**src/rtl/audio_sample_fifo.sv**
```systemverilog
// Stereo frame FIFO between the WM8731 deserializer and the DSP stage.
// First-word-fall-through output; when full, incoming frames are dropped and a sticky flag is set.
`ifndef DATA_WIDTH
`define DATA_WIDTH 24
`endif

module audio_sample_fifo #(
  parameter int DATA_WIDTH  = `DATA_WIDTH,
  parameter int DEPTH       = 16,
  parameter int AFULL_LEVEL = 12
) (
  input  logic                        xclk_i,
  input  logic                        rst_ni,
  input  logic [DATA_WIDTH-1:0]       left_i,
  input  logic [DATA_WIDTH-1:0]       right_i,
  input  logic                        valid_i,
  output logic [DATA_WIDTH-1:0]       left_o,
  output logic [DATA_WIDTH-1:0]       right_o,
  output logic                        valid_o,
  input  logic                        ready_i,
  output logic [$clog2(DEPTH):0]      level_o,
  output logic                        almost_full_o,
  output logic                        overflow_o,
  input  logic                        clr_ovf_i
);

  localparam int AW = $clog2(DEPTH);
  localparam int PW = AW + 1;
  localparam int FW = 2 * DATA_WIDTH;

  logic [FW-1:0] mem_q [DEPTH];
  logic [PW-1:0] wr_ptr_q, wr_ptr_d;
  logic [PW-1:0] rd_ptr_q, rd_ptr_d;
  logic [PW-1:0] level_q, level_d;
  logic          afull_q, afull_d;
  logic          ovf_q, ovf_d;

  logic          empty, full, push, pop, drop;
  logic [FW-1:0] head;

  always_comb begin
    empty    = (wr_ptr_q == rd_ptr_q);
    full     = (wr_ptr_q[AW-1:0] == rd_ptr_q[AW-1:0]) && (wr_ptr_q[AW] != rd_ptr_q[AW]);
    pop      = !empty && ready_i;
    // A pop in the same cycle frees the slot, so a full FIFO still accepts the frame.
    push     = valid_i && (!full || pop);
    drop     = valid_i && !push;
    wr_ptr_d = wr_ptr_q + PW'(push);
    rd_ptr_d = rd_ptr_q + PW'(pop);
    level_d  = level_q;
    if (push && !pop) begin
      level_d = level_q + PW'(1);
    end else if (pop && !push) begin
      level_d = level_q - PW'(1);
    end
    afull_d = (level_d >= PW'(AFULL_LEVEL));
    ovf_d   = ovf_q;
    if (drop) begin
      ovf_d = 1'b1;
    end else if (clr_ovf_i) begin
      ovf_d = 1'b0;
    end
  end

  always_ff @(posedge xclk_i or negedge rst_ni) begin
    if (!rst_ni) begin
      wr_ptr_q <= '0;
      rd_ptr_q <= '0;
      level_q  <= '0;
      afull_q  <= 1'b0;
      ovf_q    <= 1'b0;
    end else begin
      wr_ptr_q <= wr_ptr_d;
      rd_ptr_q <= rd_ptr_d;
      level_q  <= level_d;
      afull_q  <= afull_d;
      ovf_q    <= ovf_d;
    end
  end

  // Storage is intentionally not reset.
  always_ff @(posedge xclk_i) begin
    if (push) begin
      mem_q[wr_ptr_q[AW-1:0]] <= {left_i, right_i};
    end
  end

  always_comb begin
    head    = empty ? '0 : mem_q[rd_ptr_q[AW-1:0]];
    left_o  = head[FW-1:DATA_WIDTH];
    right_o = head[DATA_WIDTH-1:0];
  end

  assign valid_o       = !empty;
  assign level_o       = level_q;
  assign almost_full_o = afull_q;
  assign overflow_o    = ovf_q;

endmodule

```
**config.mk**
```make
export PLATFORM = asap7
export DESIGN_NAME = audio_sample_fifo
export DESIGN_NICKNAME = d
export VERILOG_FILES = /design/src/rtl/audio_sample_fifo.sv
export SDC_FILE = /design/constraint.sdc
export NUM_CORES = 1
export LEC_CHECK = 0
export BUFFER_PORTS_ARGS = -buffer_cell BUFx4_ASAP7_75t_R
export CELL_PAD_IN_SITES_DETAIL_PLACEMENT = 1
export CELL_PAD_IN_SITES_GLOBAL_PLACEMENT = 2
export CORE_ASPECT_RATIO = 0.9
export CORE_MARGIN = 1
export CORE_UTILIZATION = 41
export CORNER = TC
export CTS_CLUSTER_SIZE = 16
export DETAILED_ROUTE_END_ITERATION = 8
export PLACE_DENSITY = 0.9
export SLEW_MARGIN = 0
export SYNTH_ARGS = -nofsm -noshare
export SYNTH_HDL_FRONTEND = slang
export SYNTH_SLANG_ARGS = --single-unit
```
**constraint.sdc**
```tcl
# times in ps, capacitances in fF
create_clock -name xclk_i -period 958 [get_ports xclk_i]
set_input_delay 95.8 -clock xclk_i [delete_from_list [all_inputs] [get_ports xclk_i]]
set_output_delay 95.8 -clock xclk_i [all_outputs]
set_load 1 [all_outputs]
```
[Word level (Yosys, flattened, before mapping)]
Memory sizes are Yosys's and may differ from the RTL's.
Index checks and enable logic that the tools add are counted.
Storage, ports and cells
  latch bits: 0
  output and inout port bits: 56
  word-level logic and storage cells: 33
  flip-flop bits (word level): 17
  memory bits (writable): 768
  memory bits (read-only): 0
  memories kept: 1
Cells by class
  equality and inequality tests: 3
  $add $sub $neg: 4
  reductions and logical operators: 12
  magnitude comparators: 1
  shift operators: 0
  bitwise gates (word level): 0
  divide/modulo/power cells: 0
  $mul: 0
  mux-type cells: 7
Memories
  mem_q: depth 16, bits a word 48, read ports 1, clocked after Yosys merged registers in 0, write ports 1, line 31  | logic [FW-1:0] mem_q [DEPTH];
Operators by type and width (number)
  two-way mux 48 bit: 1
  adder 5 x 1 -> 5 bit: 2
  two-way mux 5 bit: 2
  logical AND 1 bit: 6
  adder 5 x 1 -> 5 bit, second input constant: 1
  == test 5 bit: 1
  >= comparator 5 x 4 -> 1 bit, second input constant: 1
  subtractor 5 x 1 -> 5 bit, second input constant: 1
  == test 4 bit: 1
  zero test 1 bit: 4
  two-way mux 1 bit: 4
  nonzero test 2 bit: 1
  logical OR 1 bit: 1
  != test 1 bit: 1

[Depth between registers and ports, before layout]
Gate-level depths: netlist (run 1).
  depth in word-level cells: 10
  gate-level depth with buffers: 9
  depth with buffers taken out: 5

[Worst setup path before layout (run 1)]
Ideal clock, no wire load.
  kind: flip-flop to output port
  start point: reg wr_ptr_q[2]
  end point: out left_o[14]
  cell stages (with the launch flop): 8
  buffers on the path: 4
  path slack: 553.5 ps
  arrival time: 308.7 ps
  required time: 862.2 ps
  path through: DFFASRHQNx1 > BUFx3 > XOR2x2 > OR5x1 > BUFx2 > BUFx2 > BUFx2 > OA21x2
Between the ends
  cells in the longest elaborated chain, start to end: 2
RTL lines
  start, declared: line 32  | logic [PW-1:0] wr_ptr_q, wr_ptr_d;
  start signal, assigned: line 73  | wr_ptr_q <= wr_ptr_d;
  == test 5 bit: line 42  | empty = (wr_ptr_q == rd_ptr_q);
  two-way mux 48 bit: line 89  | head = empty ? '0 : mem_q[rd_ptr_q[AW-1:0]];
  end, declared: line 17  | output logic [DATA_WIDTH-1:0] left_o,
Every way passes these cells.

[Worst setup path after layout (run 1)]
  start point: reg rd_ptr_q[0]
  end point: out left_o[6]
Between the ends
  cells in the longest elaborated chain, start to end: 2
  elaborated cells between the ends (all ways): 3
  classes of those cells: eq/ne: 1; mux: 1; memory: 1
RTL lines
  start, declared: line 33  | logic [PW-1:0] rd_ptr_q, rd_ptr_d;
  start signal, assigned: line 74  | rd_ptr_q <= rd_ptr_d;
  memory (16 x 48 bit) / == test 5 bit (equally long branches)
  two-way mux 48 bit (*): line 89
Every way passes the cells marked *; elsewhere a longest branch is shown, timed or not.

==> results of run 1 <==
-- Yosys cell counts (3+ instances only) --
| cell type | instances |
|---|---|
| AOI211x1 | 6 |
| NOR2x1 | 293 |
| NAND2x1 | 679 |
| AOI21x1 | 147 |
| OR3x1 | 243 |
| OR5x1 | 4 |
| AND3x1 | 97 |
| AO32x1 | 3 |
| OR4x1 | 6 |
| AND2x2 | 7 |
| OA21x2 | 388 |
| BUFx3 | 59 |
| INVx1 | 403 |
| DFFHQNx1 | 768 |
| OA211x2 | 385 |
| XOR2x2 | 6 |
| XNOR2x2 | 15 |
| AO211x2 | 7 |
| AO21x1 | 425 |
| AND4x1 | 5 |
| AO21x2 | 10 |
| DFFASRHQNx1 | 17 |
| BUFx2 | 344 |
-- final timing paths --
| kind | slack (ps) | start | cells past startpoint | end |
|---|---|---|---|---|
| setup / recovery | 186 | rd_ptr_q[0] | 6 | left_o[6] |
| hold / removal | 12 | rst_ni | 2 | almost_full_o |
| setup reg to reg | 327 | rd_ptr_q[3] | 5 | mem_q[9][0] |
| hold reg to reg | 66 | mem_q[5][17] | 2 | mem_q[5][17] |
| max in group asynchronous | 921 | rst_ni | 2 | level_o[2] |
| min in group xclk_i | 27 | clr_ovf_i | 3 | overflow_o |
-- per-layer routing --
metal  up-vias  GRT usage  part of all wire
M5           4     0.0169             0.023
M7           -          0                 0
M6           0          0          0.000077
M2       21100      0.249              0.41
M1       14000          -                 -
M3        1589      0.216              0.50
M4         179     0.0179             0.076
-- per-stage QoR --
stage / worst slack (ps) / hold WS (ps)
after floorplan: 553 / 63.6
after global placement: 355 / 65.3
after detailed placement: 348 / 65.4
after CTS: 245 / 3.61
after global routing: 229 / 3.09
final: 186 / 11.6
-- cells by family after synthesis --
| group | after synthesis |
|---|---|
| xor gates and xnor gates | 23 |
| DFF | 785 |
| other | 1 |
| buffers and inverters | 809 |
| and+or+nand+nor | 1336 |
| AOI/OAI and AO/OA | 1376 |
-- power by group through the flow --
stage | Clock [mW] | Combinational (mW) | Sequential, mW
floorplan | 0 | 2.37 | 2.26
global placement | 0 | 2.72 | 2.31
detailed placement | 0 | 2.74 | 2.32
CTS | 0.747 | 2.75 | 2.29
global route | 0.776 | 2.90 | 2.32
finish | 0.744 | 2.77 | 2.28
-- final cells by class --
cell class	instances	share of cell area
Tie cell	17	0.00133
Sequential cell	785	0.413
Multi-Input combinational cell	2735	0.474
Tap cell	318	0.0166
Timing Repair Buffer	154	0.0306
Clock inverter	1	0.000679
Inverter	403	0.0317
Clock buffer	64	0.0324
-- state kept, by name, indices dropped and copies added, names as in the netlist --
register and count:
almost_full_o 1, mem_q 768, rd_ptr_q 5, overflow_o 1
wr_ptr_q 5, level_o 5
-- worst reg2reg max path, stage by stage (launching register included) --
cell and delay (ps):
DFFASRHQNx1 151, XNOR2x2 49, AND4x1 107, AO211x2 145, BUFx6f 72, OA21x2 86
==> flow_metrics.env, run 1 <==
export IMPL_status="finished with violations"
export IMPL_violations="slew limit"
export IMPL_critPathSlowestCell="OA211x2"
export IMPL_dp_cells=4409
export IMPL_crit_path_max_fanout=162
export IMPL_worst_ep_arrival_time_ps=677
export IMPL_coreArea_mm2=0.00131
export IMPL_power_leakage_nw=439
export IMPL_grt_pass1_vias=33300
export IMPL_post_route_period_util=0.806
export IMPL_postLayoutCoreUtil=0.425
export IMPL_cts_root_buffer="BUFx8"
export IMPL_start_util=0.413
export IMPL_wl_m2_mm=5.25
export IMPL_p_sw_frac=0.343
export IMPL_synthArstFlopShare=0.0217
export IMPL_max_freq_mhz=1290
export IMPL_powerDensity_mw_per_mm2=10400
export IMPL_seq_power_share=0.394
export IMPL_rsz0062_at_grt="no"
export IMPL_layout_nets=4204
export IMPL_drive_above_1_share=0.251
export IMPL_grt_max_degree=164
export IMPL_place_area_um2=539
export IMPL_cts_sinks=785
export IMPL_critical_path_class="reg -> out"
export IMPL_slew_headroom=-0.772
export IMPL_stdcell_count=4477
export IMPL_dr_wl_m4_um=991
export IMPL_power_frac_clock=0.128
export IMPL_worstPathCellList="BUFx10 > OA211x2 > OR3x1 > AND3x1 > OA21x2 > BUFx4"
export IMPL_place_congestion=0.550
export IMPL_first_pass_iters=4
export IMPL_multiInputGateArea_um2=265
export IMPL_drt_total_wl_mm=13.0
export IMPL_fill_cells=7939
export IMPL_finalClockSkew_ps=12.1
export IMPL_slowest_delay_ps=121
export IMPL_pin_count=109
export IMPL_htreeDepth=2
export IMPL_ir_drop_mv=4.80
export IMPL_yosysTopAreaCell="DFFHQNx1"
export IMPL_synth_area_per_cell_um2=0.125
export IMPL_comb_power_share=0.478
export IMPL_netlist_top_cells_area="DFFHQNx1 (41%), NAND2x1 (11%), OA211x2 (8.3%), OA21x2 (7.3%), AO21x1 (6.8%)"
export IMPL_worst_pin_slew_ps=567
export IMPL_fin_crit_ps=772
export IMPL_cts_buffers=55
export IMPL_hold_path_class="in -> async"
export IMPL_viasPerCell=8.24
export IMPL_die_y_um=36.5
export IMPL_tns_ps=0
export IMPL_synth_seq_area_share=0.424
export IMPL_critPathCaptureType="primary output"
export IMPL_startpoint_type="register"
export IMPL_final_area_um2=558
export IMPL_grt_pass1_wl_mm=19.2
export IMPL_m3_length_mm=6.42
export IMPL_antenna_left=0
export IMPL_diodes=0
export IMPL_clkLatencyLatePin_ps=109
export IMPL_hpwlAfterDp_mm=7.00
export IMPL_finalPower_mw=5.80
export IMPL_cts_resized=0
export IMPL_io_buffers=108
export IMPL_synth_comb_area_leader="compound AO/OA/AOI/OAI gates"
export IMPL_intPower_mw=3.81
export IMPL_die_x_um=40.4
export IMPL_cts_tree="built"
export IMPL_cp_top_family="compound AO/OA/AOI/OAI gates"
export IMPL_die_area_mm2=0.00147
export IMPL_yosys_warnings=1
export IMPL_crit_required_ps=862
export IMPL_clk_path_buf_depth=3
export IMPL_grt_use_total=0.103
export IMPL_slew_viol_final=163
export IMPL_drc=0
export IMPL_synth_compound_area_frac=0.264
export IMPL_synth_cell_type_count=32
export IMPL_finalSetupViolCount=0
export IMPL_switchingPower_mw=1.99
export IMPL_synthAdderAreaFrac=0
export IMPL_final_cell_mix="DFFHQNx1 (768), NAND2x1 (679), AO21x1 (425)"
export IMPL_syn2layout_area_growth_pct=2.75
export IMPL_syn_inst=4330
export IMPL_cap_violations=0
export IMPL_seq_area_um2=230
export IMPL_synth_seq_cells=785
export IMPL_postCtsSetupBuffers=0
export IMPL_rows=127
export IMPL_mappedNetlistArea_um2=543
export IMPL_yosys_area_share_simple=0.216
export IMPL_drt_iter0_markers=859
export IMPL_yosys_area_share_xor_xnor=0.00684
export IMPL_overflow=0
export IMPL_final_common_cell="DFFHQNx1"
export IMPL_synthFlopType="DFFHQNx1"
export IMPL_hold_viol=0
export IMPL_wire_per_inst_um=2.89
export IMPL_cts_clk_slew_worst_paths_ps=16
export IMPL_synth_top_area_share=0.412
export IMPL_routed_via_count=36900
export IMPL_cp_num_buf_inv=2
export IMPL_cts_hold_buffers=1
No activity file was read; power rests on OpenSTA's default activity.
==> run 2: changes to the inputs <==
Settings changed: CORE_UTILIZATION 41 to 38, PLACE_DENSITY 0.9 to 0.89.
Clock period 958 ps to 690 ps, I/O delays scaled along.
==> run 2 against run 1 <==
The run ends with slew limit, setup timing unresolved. Cell count rose by 1.7%. Non-clock buffer count rose by 64. Global-route usage fell by 0.48 points. Critical endpoint is now right_o[9]. Largest cell class unchanged.
==> flow_metrics.env, run 2 (same netlist as run 1, synthesis figures left out) <==
export IMPL_layout_nets=4268
export IMPL_comb_power_share=0.480
export IMPL_worst_pin_slew_ps=386
export IMPL_postCtsSetupBuffers=0
export IMPL_slew_viol_final=70
export IMPL_min_path_cells=2
export IMPL_die_y_um=37.9
export IMPL_overflow=0
export IMPL_rows=132
export IMPL_drt_total_wl_mm=13.3
export IMPL_endpoint="right_o[9]"
export IMPL_cts_root_buffer="BUFx8"
export IMPL_clk_path_buf_depth=3
export IMPL_fin_crit_ps=738
export IMPL_antenna_left=0
export IMPL_diodes=0
export IMPL_post_route_period_util=1.07
export IMPL_finalSetupViolCount=9
export IMPL_status="finished with violations"
export IMPL_slowest_delay_ps=79
export IMPL_cts_buffers=55
export IMPL_cap_violations=0
export IMPL_switchingPower_mw=2.77
export IMPL_intPower_mw=5.29
export IMPL_grt_max_degree=208
export IMPL_cp_depth=8
export IMPL_seq_power_share=0.391
export IMPL_hold_viol=0
export IMPL_start_util=0.383
export IMPL_critPathSlowestCell="DFFASRHQNx1"
export IMPL_m3_length_mm=6.48
export IMPL_clkLatencyLatePin_ps=110
export IMPL_die_x_um=41.9
export IMPL_cp_top_family="buffers and inverters"
export IMPL_wire_per_inst_um=2.93
export IMPL_dr_wl_m4_um=924
export IMPL_cts_clk_slew_worst_paths_ps=14
export IMPL_p_sw_frac=0.343
export IMPL_hold_path_class="in -> reg"
export IMPL_fill_cells=8248
export IMPL_worstPathCellList="BUFx10 > BUFx16f > BUFx24 > OA211x2 > OR3x1 > AND3x1 > OA21x2 > BUFx4"
export IMPL_finalPower_mw=8.06
export IMPL_timing_rr_end="mem_q[5][42]"
export IMPL_regToRegSetupSlack_ps=163
export IMPL_syn2layout_area_growth_pct=3.82
export IMPL_ir_drop_mv=5.41
export IMPL_wl_m2_mm=5.58
export IMPL_viasPerCell=8.21
export IMPL_drive_above_1_share=0.262
export IMPL_cp_num_buf_inv=4
export IMPL_drc=0
export IMPL_drt_iter0_markers=792
export IMPL_reg2reg_depth=5
export IMPL_routed_via_count=37400
export IMPL_highest_layer="M6"
export IMPL_setup_slack_ps=-47.6
export IMPL_crit_start="rd_ptr_q[0]"
export IMPL_power_frac_clock=0.128
export IMPL_r2r_start="wr_ptr_q[2]"
export IMPL_place_congestion=0.541
export IMPL_startpoint_type="register"
export IMPL_grt_use_total=0.0982
export IMPL_final_cell_mix="DFFHQNx1 (768), NAND2x1 (679), AO21x1 (425)"
export IMPL_dp_cells=4436
export IMPL_stdcell_count=4554
export IMPL_crit_required_ps=621
export IMPL_finalClockSkew_ps=12.7
export IMPL_largest_reg_flops=768
export IMPL_io_buffers=108
export IMPL_htreeDepth=2
export IMPL_place_area_um2=541
export IMPL_slew_headroom=-0.207
export IMPL_coreArea_mm2=0.00142
export IMPL_cts_tree="built"
export IMPL_power_leakage_nw=447
export IMPL_max_freq_mhz=1360
export IMPL_grt_pass1_vias=34000
export IMPL_grt_pass1_wl_mm=19.7
export IMPL_final_common_cell="DFFHQNx1"
export IMPL_violations="slew limit, setup timing"
export IMPL_cts_sinks=785
export IMPL_critical_path_class="reg -> out"
export IMPL_crit_path_max_fanout=113
export IMPL_final_area_um2=564
export IMPL_critPathCaptureType="primary output"
export IMPL_pin_count=109
export IMPL_powerDensity_mw_per_mm2=14300
export IMPL_worst_ep_arrival_time_ps=669
export IMPL_first_pass_iters=4
export IMPL_hpwlAfterDp_mm=7.31
export IMPL_die_area_mm2=0.00159
==> run 2: changes by cell type in the layout (fill, tap and decap cells not counted) <==
| cell | change |
|---|---|
| BUFx3 | +7 |
| BUFx2 | +49 |
| BUFx6f | +8 |
| BUFx8 | +1 |
| BUFx10 | -2 |
| BUFx16f | +1 |
==> run 2: stage by stage <==
stage | hold slack (ps) | setup TNS [ps] | utilization | setup WS, ps
final | 7.76 | -248 | 0.398 | -47.6
after global routing | 0.598 | -250 | 0.398 | -41.5
after CTS | 0.295 | 0 | 0.397 | 30.9
after detailed placement | 65.5 | 0 | 0.381 | 154
after global placement | 65.4 | 0 | 0.381 | 155
after floorplan | 47.8 | 0 | - | 312
==> run 2: power groups by stage <==
stage	logic (mW)	clock network (mW)	registers [mW]
global placement	3.80	0	3.19
floorplan	3.29	0	3.14
detailed placement	3.83	0	3.20
global route	4.06	1.08	3.20
CTS	3.85	1.04	3.16
finish	3.87	1.03	3.15
==> run 2: per-layer routing <==
layer,GRT usage,vias up
M1,-,14100
M6,0,0
M3,0.204,1618
M4,0.0131,210
M2,0.240,21400
M7,0,-
M5,0.0187,6
==> run 2: layout make-up <==
class                           count  area (um^2)  share of cell area
Clock buffer                       64         18.1              0.0320
Tie cell                           17        0.744             0.00132
Timing Repair Buffer              218         22.5              0.0399
Multi-Input combinational cell   2735          265               0.469
Tap cell                          331         9.65              0.0171
Inverter                          403         17.7              0.0314
Sequential cell                   785          230               0.408
Clock inverter                      1        0.379            0.000672
==> run 2: worst min-delay path by stage <==
stage,start,end,slack (ps)
final,right_i[23],mem_q[3][23],8
after global routing,right_i[23],mem_q[7][23],0.6
after CTS,right_i[23],mem_q[11][23],0.3
after detailed placement,mem_q[9][39],mem_q[9][39],65
after global placement,mem_q[5][34],mem_q[5][34],65
after floorplan,rst_ni,almost_full_o,48
==> run 2: timing repair <==
item                                    CTS  global route
endpoints found under the setup margin    0            11
hold endpoints to repair                489             0
hold buffers                             50             0
gates resized for setup                   0             2
